--- src/rtl/vga_timing_gen.sv ---
// vga_timing_gen: parametrised VGA raster timing generator.
// Produces the pixel tick, H/V counters, sync, blanking and client pixel coordinates
// from a single system clock. The client colour returns PIXEL_LATENCY ticks after its
// request, so the sync/blank decode travels through a matching delay line to stay aligned.
module vga_timing_gen #(
  parameter int unsigned CLK_DIV       = 2,
  parameter int unsigned H_DISPLAY     = 640,
  parameter int unsigned H_FP          = 16,
  parameter int unsigned H_SYNC        = 96,
  parameter int unsigned H_BP          = 48,
  parameter int unsigned V_DISPLAY     = 480,
  parameter int unsigned V_FP          = 10,
  parameter int unsigned V_SYNC        = 2,
  parameter int unsigned V_BP          = 33,
  parameter bit          SYNC_POL      = 1'b0,
  parameter int unsigned RW            = 3,
  parameter int unsigned GW            = 3,
  parameter int unsigned BW            = 2,
  parameter int unsigned PIXEL_LATENCY = 0,
  localparam int unsigned CW = RW + GW + BW,
  localparam int unsigned XW = (H_DISPLAY > 1) ? $clog2(H_DISPLAY) : 1,
  localparam int unsigned YW = (V_DISPLAY > 1) ? $clog2(V_DISPLAY) : 1
) (
  input  logic          clk_50MHz,
  input  logic          RESET,
  input  logic          TEST_PATTERN,
  input  logic [CW-1:0] COLOR,
  output logic [XW-1:0] CURX,
  output logic [YW-1:0] CURY,
  output logic          REQ,
  output logic          PIX_CE,
  output logic          FRAME_START,
  output logic          hs_vga,
  output logic          vs_vga,
  output logic [RW-1:0] RED,
  output logic [GW-1:0] GREEN,
  output logic [BW-1:0] BLUE
);

  localparam int unsigned H_TOTAL  = H_DISPLAY + H_FP + H_SYNC + H_BP;
  localparam int unsigned V_TOTAL  = V_DISPLAY + V_FP + V_SYNC + V_BP;
  localparam int unsigned HW       = (H_TOTAL > 1) ? $clog2(H_TOTAL) : 1;
  localparam int unsigned VW       = (V_TOTAL > 1) ? $clog2(V_TOTAL) : 1;
  localparam int unsigned DW       = (CLK_DIV > 1) ? $clog2(CLK_DIV) : 1;
  // Width of one colour bar; the last bar absorbs any remainder by saturating.
  localparam int unsigned BAR_W    = (H_DISPLAY >= 8) ? (H_DISPLAY / 8) : 1;
  localparam int unsigned SW       = (BAR_W > 1) ? $clog2(BAR_W) : 1;
  localparam int unsigned HS_START = H_DISPLAY + H_FP;
  localparam int unsigned HS_END   = HS_START + H_SYNC;
  localparam int unsigned VS_START = V_DISPLAY + V_FP;
  localparam int unsigned VS_END   = VS_START + V_SYNC;

  localparam logic [HW-1:0] H_LAST = HW'(H_TOTAL - 1);
  localparam logic [VW-1:0] V_LAST = VW'(V_TOTAL - 1);
  localparam logic [DW-1:0] D_LAST = DW'(CLK_DIV - 1);
  localparam logic [SW-1:0] S_LAST = SW'(BAR_W - 1);

  logic [DW-1:0] d_q, d_d;
  logic [HW-1:0] h_q, h_d;
  logic [VW-1:0] v_q, v_d;
  logic [SW-1:0] seg_q, seg_d;
  logic [2:0]    bar_q, bar_d;
  logic          pix_ce;
  logic          act, hs_raw, vs_raw;
  // Pipeline entry: {hs, vs, act, bar[2:0]}; all-zero is an inactive blanked pixel.
  logic [5:0]    stage0, tail;

  logic          hs_q, vs_q;
  logic [RW-1:0] red_q, red_d;
  logic [GW-1:0] green_q, green_d;
  logic [BW-1:0] blue_q, blue_d;

  // With CLK_DIV=1 the divider stays at 0 and the tick is permanently high.
  assign pix_ce = (d_q == D_LAST);

  // Next-state for divider, raster counters and colour-bar counter
  always_comb begin
    d_d   = pix_ce ? '0 : d_q + 1'b1;
    h_d   = h_q;
    v_d   = v_q;
    seg_d = seg_q;
    bar_d = bar_q;
    if (pix_ce) begin
      if (h_q == H_LAST) begin
        h_d   = '0;
        v_d   = (v_q == V_LAST) ? '0 : v_q + 1'b1;
        seg_d = '0;
        bar_d = '0;
      end else begin
        h_d = h_q + 1'b1;
        if (seg_q == S_LAST) begin
          seg_d = '0;
          if (bar_q != 3'd7) bar_d = bar_q + 3'd1;
        end else begin
          seg_d = seg_q + 1'b1;
        end
      end
    end
  end

  // Counter state; reset wins over the pixel tick
  always_ff @(posedge clk_50MHz) begin
    if (RESET) begin
      d_q   <= '0;
      h_q   <= '0;
      v_q   <= '0;
      seg_q <= '0;
      bar_q <= '0;
    end else begin
      d_q   <= d_d;
      h_q   <= h_d;
      v_q   <= v_d;
      seg_q <= seg_d;
      bar_q <= bar_d;
    end
  end

  // Stage-0 decode of the current raster position
  always_comb begin
    act    = (32'(h_q) < H_DISPLAY) && (32'(v_q) < V_DISPLAY);
    hs_raw = (32'(h_q) >= HS_START) && (32'(h_q) < HS_END);
    vs_raw = (32'(v_q) >= VS_START) && (32'(v_q) < VS_END);
    stage0 = {hs_raw, vs_raw, act, bar_q};
  end

  assign REQ         = act;
  assign CURX        = act ? h_q[XW-1:0] : '0;
  assign CURY        = act ? v_q[YW-1:0] : '0;
  assign PIX_CE      = pix_ce;
  assign FRAME_START = pix_ce && (h_q == H_LAST) && (v_q == V_LAST);

  if (PIXEL_LATENCY == 0) begin : g_no_delay
    assign tail = stage0;
  end else begin : g_delay
    logic [5:0] dly_q [PIXEL_LATENCY];

    // Delay line matching the client colour latency, advanced on each pixel tick
    always_ff @(posedge clk_50MHz) begin
      if (RESET) begin
        for (int i = 0; i < int'(PIXEL_LATENCY); i++) dly_q[i] <= '0;
      end else if (pix_ce) begin
        dly_q[0] <= stage0;
        for (int i = 1; i < int'(PIXEL_LATENCY); i++) dly_q[i] <= dly_q[i-1];
      end
    end

    assign tail = dly_q[PIXEL_LATENCY-1];
  end

  // Colour selection for the pixel leaving the delay line
  always_comb begin
    red_d   = '0;
    green_d = '0;
    blue_d  = '0;
    if (tail[3]) begin
      if (TEST_PATTERN) begin
        red_d   = {RW{tail[2]}};
        green_d = {GW{tail[1]}};
        blue_d  = {BW{tail[0]}};
      end else begin
        red_d   = COLOR[CW-1 -: RW];
        green_d = COLOR[BW +: GW];
        blue_d  = COLOR[BW-1:0];
      end
    end
  end

  // Output register: sync and colour update together on the pixel tick
  always_ff @(posedge clk_50MHz) begin
    if (RESET) begin
      hs_q    <= 1'b0;
      vs_q    <= 1'b0;
      red_q   <= '0;
      green_q <= '0;
      blue_q  <= '0;
    end else if (pix_ce) begin
      hs_q    <= tail[5];
      vs_q    <= tail[4];
      red_q   <= red_d;
      green_q <= green_d;
      blue_q  <= blue_d;
    end
  end

  assign hs_vga = SYNC_POL ? hs_q : ~hs_q;
  assign vs_vga = SYNC_POL ? vs_q : ~vs_q;
  assign RED    = red_q;
  assign GREEN  = green_q;
  assign BLUE   = blue_q;

endmodule

--- config.mk ---
export PLATFORM = asap7
export DESIGN_NAME = vga_timing_gen
export DESIGN_NICKNAME = d
export VERILOG_FILES = /design/src/rtl/vga_timing_gen.sv
export SDC_FILE = /design/constraint.sdc
export NUM_CORES = 1
export LEC_CHECK = 0
export BUFFER_PORTS_ARGS = -buffer_cell BUFx4_ASAP7_75t_R
export CAP_MARGIN = 0
export CORE_UTILIZATION = 60
export CORNER = BC
export DETAILED_ROUTE_END_ITERATION = 8
export GPL_ROUTABILITY_DRIVEN = 0
export HOLD_SLACK_MARGIN = 10.0
export PLACE_DENSITY = 0.93
export SLEW_MARGIN = 10
export SYNTH_ARGS = -nofsm -noshare
export SYNTH_HDL_FRONTEND = slang
export SYNTH_SLANG_ARGS = --single-unit
--- constraint.sdc ---
# times in ps, capacitances in fF
create_clock -name clk_50MHz -period 730 [get_ports clk_50MHz]
set_clock_uncertainty 20 [all_clocks]
set_input_delay 36.5 -clock clk_50MHz [delete_from_list [all_inputs] [get_ports clk_50MHz]]
set_output_delay 36.5 -clock clk_50MHz [all_outputs]
set_load 0.5 [all_outputs]
==> results.md, run 1 <==
* Die width at between 9 and 10 um
* Total M4 wirelength after detailed routing at approximately 52 um
* Mapped Nets at between 200 and 250
* Initial DRT Pass Iterations at 3
* Origin of the worst min-delay path: RESET
* Layout Cells excl Fill at between 300 and 400
* Global routing usage summed across all routing layers at 0.08143
* Final-report max-slew violation count at 0
* Max rail drop VDD at 1.396 mV
* Post-layout util at 0.7695
* Core outline area at approximately 47 um2
* Top cell types by occurrence after synthesis: DFFHQNx1, INVx1, NOR2x1, AND3x1
* Maximum Capacitance Violations at 0
* Sum of negative setup slack at 0 ps
* Critical path origin: v_q[6]$_SDFFE_PP0P_
* Number of buffers created by CTS at 5
* Clock transition at the register clock pins on the worst setup and hold paths after CTS at slightly below 30 ps
* Pwr Density at about 4800 nW/um2
* Total number of vias at ~2100
* Path type of the worst setup path: register to primary output
* Number of fill cells in the layout at around 210
* Clock network latency to the later pin of the worst-skew pair at between 40 and 50 ps
* Setup repair after global routing missed its margin: no
* Max Clk Rate at ~2.8 GHz
* Number of H-tree levels at 2
* Peak per-stage delay on the critical path at ~78 ps
* Startpoint of the worst-slack reg-to-reg timing path: PIX_CE$_SDFF_PP0_
* Shortest clock period the worst path allows after layout at 354.6 ps
* Wire length of the first global-routing pass at between 800 and 900 um
* Number of buffer cells added on primary ports at 42
* Clock Sinks at just over 40
* Post-synthesis cell type count at 25
* Post-Syn Instances at roughly 230
* Leak Pwr at between 20 and 25 nW
* Arrival time at the worst endpoint at 298 ps
* Post-layout power at 0.1754 mW
* Slowest-stage cell, CP: NAND3x1
* # DRC at 0
* Ranking of synthesized cells by area: DFFHQNx1, NOR2x1, XOR2x2
* Avg Cell Area, Syn at 0.1286 um2
* Placed wire-length estimate at 368.4 um
* Cells resized by post-CTS repair at 0
* Post-detailed-routing wire length at 503 um
* Number of endpoints failing setup at the final stage at 0
* Type of destination of the critical path: primary output
* Final number of hold-violating endpoints at 0
* Total I/O pin count at 43
* Post-layout net count at approximately 290
* Clock tree root driver cell: BUFx2
* Area of the die at 81.92 um2
* Yosys Warn Count at 1
* Worst-margin pin slew at roughly 160 ps
* Setup slack at placement at between 400 and 500 ps
* Path class of the lowest-slack min-delay path: input port to register
* Area of the mapped netlist at 29.83 um2
* Outcome: finished clean
* Part of the Yosys area used for sequential elements at 0.4008
* Dominant cell by count in the synthesized netlist: DFFHQNx1
* Antenna Nets Post-Route at 0
* Average detailed-routed wire length per instance at roughly 1.5 um
* Number of global-route vias before repair at slightly below 2000
* Post-CTS setup repair buffer count at 0
* Maximum number of pins on one net before global-route repair at 21
* Post-detailed-route via-to-cell ratio at 6.527
* Maximum buffer depth of the clock tree at 2
* Most frequently used flop master after synthesis: DFFHQNx1
* Startpoint Class: register
* Normalized max-slew margin at 0.5000
* Data required, critical path at ~670 ps
* Fraction of layout cells with a size suffix above 1 at 0.3453
* Post-synthesis cell type with the largest combined area: DFFHQNx1
* Layout area overhead at 22.24%
* Number of placed instances, taps included at just over 300
* Global route total overflow at 0
* Fraction of registers with async set or reset after synthesis at 0
* Starting DRT DRC Count at 49
* Fraction of post-synthesis cell area in the top cell type by area at 0.4008
* Starting utilization of the core area at 0.6295
* Clock tree from TritonCTS: done
* Total routed wire length on the M2 layer at ~190 um
* CP max FO at 20
* M3 WL at roughly 240 um
* Final worst path period share at 0.4858
* Least setup slack across all paths after layout at 375.4 ps
* Cells along the critical path: OR4x1 -> NAND3x1 -> INVx1 -> BUFx4
* Antenna Cells at 0
* Synthesis-stage register bit count at 41
* Die Y-Extent at slightly above 9 um
* Number of placement rows at 25
==> report_power, final <==
| part | leakage [nW] | internal, mW | total [mW] | switching, mW |
|---|---|---|---|---|
| clock | 1.13 | 0.0461 | 0.0751 | 0.0291 |
| combinational | 15.4 | 0.00751 | 0.0124 | 0.00488 |
| sequential | 6.74 | 0.0860 | 0.0879 | 0.00187 |
| total | 23.2 | 0.140 | 0.175 | 0.0358 |
==> cell families after synthesis <==
| logic type | share of synthesized area |
|---|---|
| flops | 0.4008 |
| compound gates | 0.1290 |
| buf+inv | 0.07380 |
| simple gates | 0.3260 |
| xor+xnor | 0.07038 |
==> worst max-delay path: cells and delay by family (launching register included) <==
family,cells,cell delay [ps]
buf+inv,2,81
flops,1,57
simple gates,2,116
==> final timing paths <==
| kind | slack [ps] | to | depth (start not counted) |
|---|---|---|---|
| min | 13 | vs_q$_SDFFE_PP0P_ | 4 |
| max | 375 | REQ | 4 |
| min reg2reg | 24 | RED[1]$_SDFFE_PP0P_ | 2 |
| max reg2reg | 430 | v_q[3]$_SDFFE_PP0P_ | 5 |
==> layer usage <==
metal | track usage | vias up | share of wire
M3 | 0.1585 | 114 | 0.49
M6 | 0 | 0 | 0
M4 | 0.03826 | 28 | 0.10
M7 | 0 | - | 0
M1 | - | 865 | -
M5 | 0.02489 | 0 | 0.036
M2 | 0.1766 | 1134 | 0.37
==> metrics by stage <==
stage | area, um2 | hold WS (ps)
3_3_place_gp | 34.47 | 23.17
3_5_place_dp | 34.47 | 23.29
5_1_grt | 36.46 | 11.34
6_report | 36.46 | 13.16
2_1_floorplan | 29.83 | 12.82
4_1_cts | 36.39 | 10.14
==> flip-flops by register name (all words and copies together) (netlist names) <==
| name | count |
|---|---|
| BLUE | 2 |
| GREEN | 3 |
| PIX_CE | 1 |
| RED | 3 |
| bar_q | 3 |
| h_q | 10 |
| hs_q | 1 |
| seg_q | 7 |
| v_q | 10 |
| vs_q | 1 |
==> cell type report <==
| class | instances | area, um2 | share of cell area |
|---|---|---|---|
| Clock buffer | 8 | 1.268 | 0.03479 |
| Inverter | 25 | 1.094 | 0.02999 |
| Multi-Input combinational cell | 152 | 15.67 | 0.4298 |
| Sequential cell | 41 | 11.96 | 0.3279 |
| Tap cell | 50 | 1.458 | 0.03998 |
| Timing Repair Buffer | 52 | 5.016 | 0.1375 |
==> cell usage in the layout (no fill, tap or decap), drive strengths merged <==
| cell | count |
|---|---|
| AO32 | 9 |
| OR5 | 4 |
| BUF | 60 |
| XOR2 | 11 |
| OAI21 | 10 |
| XNOR2 | 2 |
| OR2 | 4 |
| AND3 | 17 |
| AOI21 | 1 |
| DFFHQN | 41 |
| NAND2 | 7 |
| AND2 | 17 |
| OR4 | 10 |
| INV | 25 |
| NAND3 | 2 |
| NOR3 | 2 |
| OA21 | 2 |
| OR3 | 14 |
| NOR2 | 25 |
| AO21 | 15 |
==> timing repair <==
action | in CTS | in global routing
hold endpoints to repair | 10 | 1
setup endpoints to repair | 0 | 0
hold buffers | 9 | 1
No activity file was read; power rests on OpenSTA's default activity.
==> run 2, diff against run 1 <==
--- a/config.mk
+++ b/config.mk
@@ -7,12 +7,12 @@
 export LEC_CHECK = 0
 export BUFFER_PORTS_ARGS = -buffer_cell BUFx4_ASAP7_75t_R
 export CAP_MARGIN = 0
-export CORE_UTILIZATION = 60
+export CORE_UTILIZATION = 50
 export CORNER = BC
 export DETAILED_ROUTE_END_ITERATION = 8
 export GPL_ROUTABILITY_DRIVEN = 0
 export HOLD_SLACK_MARGIN = 10.0
-export PLACE_DENSITY = 0.93
+export PLACE_DENSITY = 0.84
 export SLEW_MARGIN = 10
 export SYNTH_ARGS = -nofsm -noshare
 export SYNTH_HDL_FRONTEND = slang
==> constraint.sdc (replaced) <==
# times in ps, capacitances in fF
create_clock -name clk_50MHz -period 290 [get_ports clk_50MHz]
set_clock_uncertainty 20 [all_clocks]
set_input_delay 14.5 -clock clk_50MHz [delete_from_list [all_inputs] [get_ports clk_50MHz]]
set_output_delay 14.5 -clock clk_50MHz [all_outputs]
set_load 0.5 [all_outputs]
==> results.md, run 2 (synthesized netlist as in run 1, its figures left out) <==
* Outcome: finished clean (unchanged)
* Number of placement rows at 28 (was 25)
* Initial DRT Pass Iterations at 3 (unchanged)
* Antenna Cells at 0 (unchanged)
* Clock tree root driver cell: BUFx2 (unchanged)
* Design internal power at 0.2871 mW (was 0.1396 mW)
* Peak per-stage delay on the critical path at 56 ps (was 78 ps)
* Core outline area at 57.97 um2 (was 47.39 um2)
* Path type of the worst setup path: register to primary output (unchanged)
* Pwr Density at 10040 nW/um2 (was 4811 nW/um2)
* Area of the die at 94.56 um2 (was 81.92 um2)
* Path class of the lowest-slack min-delay path: input port to register (unchanged)
* Number of H-tree levels at 2 (unchanged)
* Setup repair after global routing missed its margin: no (unchanged)
* Final-report max-slew violation count at 0 (unchanged)
* Psw at 0.08849 mW (was 0.03582 mW)
* Maximum Capacitance Violations at 0 (unchanged)
* Layout area overhead at 25.46% (was 22.24%)
* # DRC at 0 (unchanged)
* Clock tree from TritonCTS: done (unchanged)
* M3 WL at 245 um (was 244 um)
* Number of buffer cells added on primary ports at 42 (unchanged)
* Proportion of power drawn by the clock network at 0.317 (was 0.428)
* Die width at 9.724 um (was 9.051 um)
* Number of global-route vias before repair at 2079 (was 1975)
* Final worst path period share at 0.9404
* Startpoint of the worst-slack reg-to-reg timing path: h_q[2]$_SDFFE_PP0P_ (was PIX_CE$_SDFF_PP0_)
* Total number of vias at 2153 (was 2141)
* Sum of negative setup slack at 0 ps (unchanged)
* Type of destination of the critical path: primary output (unchanged)
* Sequential cell fraction of total power at 0.586 (was 0.501)
* Critical path origin: h_q[0]$_SDFFE_PP0P_ (was v_q[6]$_SDFFE_PP0P_)
* Slowest-stage cell, CP: DFFHQNx1 (was NAND3x1)
* Post-layout net count at 306 (was 288)
* Maximum number of pins on one net before global-route repair at 18 (was 21)
* Final Instance Area at 37.43 um2 (was 36.46 um2)
* Worst-margin pin slew at 92.79 ps (was 160.0 ps)
* Post-detailed-routing wire length at 516 um (was 503 um)
* Starting utilization of the core area at 0.5146 (was 0.6295)
* Total routed wire length on the M2 layer at 209 um (was 186 um)
* Number of endpoints failing setup at the final stage at 0 (unchanged)
* Clock Sinks at 41 (unchanged)
* Global routing usage summed across all routing layers at 0.07017 (was 0.08143)
* Setup slack at placement at 46.10 ps (was 424.6 ps)
* Worst hold path cell count at 4 (unchanged)
* Post-CTS setup repair buffer count at 0 (unchanged)
* Leak Pwr at 23.81 nW (was 23.24 nW)
* Placed wire-length estimate at 376 um (was 368.4 um)
* Part of the power in combinational logic at 0.098 (was 0.071)
* Total M4 wirelength after detailed routing at 39 um (was 52 um)
* Startpoint Class: register (unchanged)
* Number of buffers created by CTS at 5 (unchanged)
* Final number of hold-violating endpoints at 0 (unchanged)
* Wire length of the first global-routing pass at 893 um (was 837 um)
* Top library cells by usage in the layout, fill and taps aside: BUFx4, DFFHQNx1, BUFx2 (was BUFx4, DFFHQNx1, INVx1, NOR2x1, AND3x1)
* Most common library cell in the layout ignoring fill and taps: BUFx4 (unchanged)
* Max Clk Rate at roughly 3.7 GHz
* Die Y-Extent at 9.724 um (was 9.051 um)
* Least setup slack across all paths after layout at 17.27 ps (was 375.4 ps)
* Starting DRT DRC Count at 70 (was 49)
* Shortest clock period the worst path allows after layout at ~270 ps
* CP max FO at 10 (was 20)
* Arrival time at the worst endpoint at 238 ps (was 298 ps)
* Clock network latency to the later pin of the worst-skew pair at 39 ps (was 40 ps)
* Antenna Nets Post-Route at 0 (unchanged)
* Fraction of layout cells with a size suffix above 1 at 0.3831 (was 0.3453)
* Data required, critical path at 256 ps (was 674 ps)
* Post-detailed-route via-to-cell ratio at 6.134 (was 6.527)
* Post-cts hold buffer count at 23 (was 9)
* Clock transition at the register clock pins on the worst setup and hold paths after CTS at 28 ps (was 29 ps)
* DP Area at 35.08 um2 (was 34.47 um2)
* Origin of the worst min-delay path: TEST_PATTERN (was RESET)
* Cells resized by post-CTS repair at 0 (unchanged)
* Average detailed-routed wire length per instance at 1.470 um (was 1.534 um)
* Maximum buffer depth of the clock tree at 2 (unchanged)
* Total I/O pin count at 43 (unchanged)
* Normalized max-slew margin at 0.7100 (was 0.5000)
* Net switching fraction of the power at 0.2356 (was 0.2042)
* Cell count of the worst reg-to-reg path at 5 (unchanged)
* Global route total overflow at 0 (unchanged)
* Registers with the most flip-flops: h_q: 10 flops, v_q: 10 flops, seg_q: 7 flops (unchanged)
* Max rail drop VDD at 2.605 mV (was 1.396 mV)
* Cells along the critical path: OR5x1 -> OR4x1 -> BUFx3 -> NOR3x2 -> BUFx4 (was OR4x1 -> NAND3x1 -> INVx1 -> BUFx4)
==> run 2: changes by cell type in the layout (fill, tap and decap cells not counted) <==
cell    delta
BUFx24     -1
BUFx2     +13
INVx3      +1
BUFx12     -1
BUFx3      +5
==> run 2: metrics by stage <==
step	hold WS (ps)	util	instances	total power, mW
after floorplan	-9.180	-	232	0.2464
after global placement	12.36	0.6051	321	0.2585
after detailed placement	13.03	0.6051	321	0.2587
after CTS	10.31	0.6456	351	0.3761
after global routing	10.85	0.6456	351	0.3845
final	11.65	0.6456	351	0.3756
==> run 2: final timing paths <==
| check | slack, ps | end |
|---|---|---|
| hold / removal | 12 | RED[2]$_SDFFE_PP0P_ |
| setup reg to reg | 46 | v_q[3]$_SDFFE_PP0P_ |
| setup / recovery | 17 | FRAME_START |
| hold reg to reg | 24 | GREEN[2]$_SDFFE_PP0P_ |
==> run 2: layer usage <==
layer,global-route usage,vias up,part of all wire
M1,-,900,-
M7,0,-,0
M5,0.02595,0,0.043
M2,0.1629,1111,0.41
M6,0,0,0
M3,0.1343,111,0.47
M4,0.01814,31,0.076
==> run 2: final cells by class <==
type | instances | area (um2)
fill | 285 | 20.54
sequential | 41 | 11.96
clock inverter | 1 | 0.07290
multi-input combinational | 152 | 15.67
timing repair buffer | 70 | 6.401
clock buffer | 6 | 0.5978
tap | 56 | 1.633
inverter | 25 | 1.094
==> run 2: power groups by stage <==
stage | logic (mW) | registers [mW] | clock network (mW)
6_report | 0.0368 | 0.220 | 0.119
2_1_floorplan | 0.0181 | 0.228 | 0
3_5_place_dp | 0.0302 | 0.228 | 0
4_1_cts | 0.0368 | 0.220 | 0.119
3_3_place_gp | 0.0301 | 0.228 | 0
5_1_grt | 0.0386 | 0.220 | 0.126
==> run 2: worst max-delay path: cells and delay by family (launching register included) <==
| kind | cells | cell delay, ps |
|---|---|---|
| flops | 1 | 56 |
| buf+inv | 2 | 47 |
| simple gates | 3 | 94 |
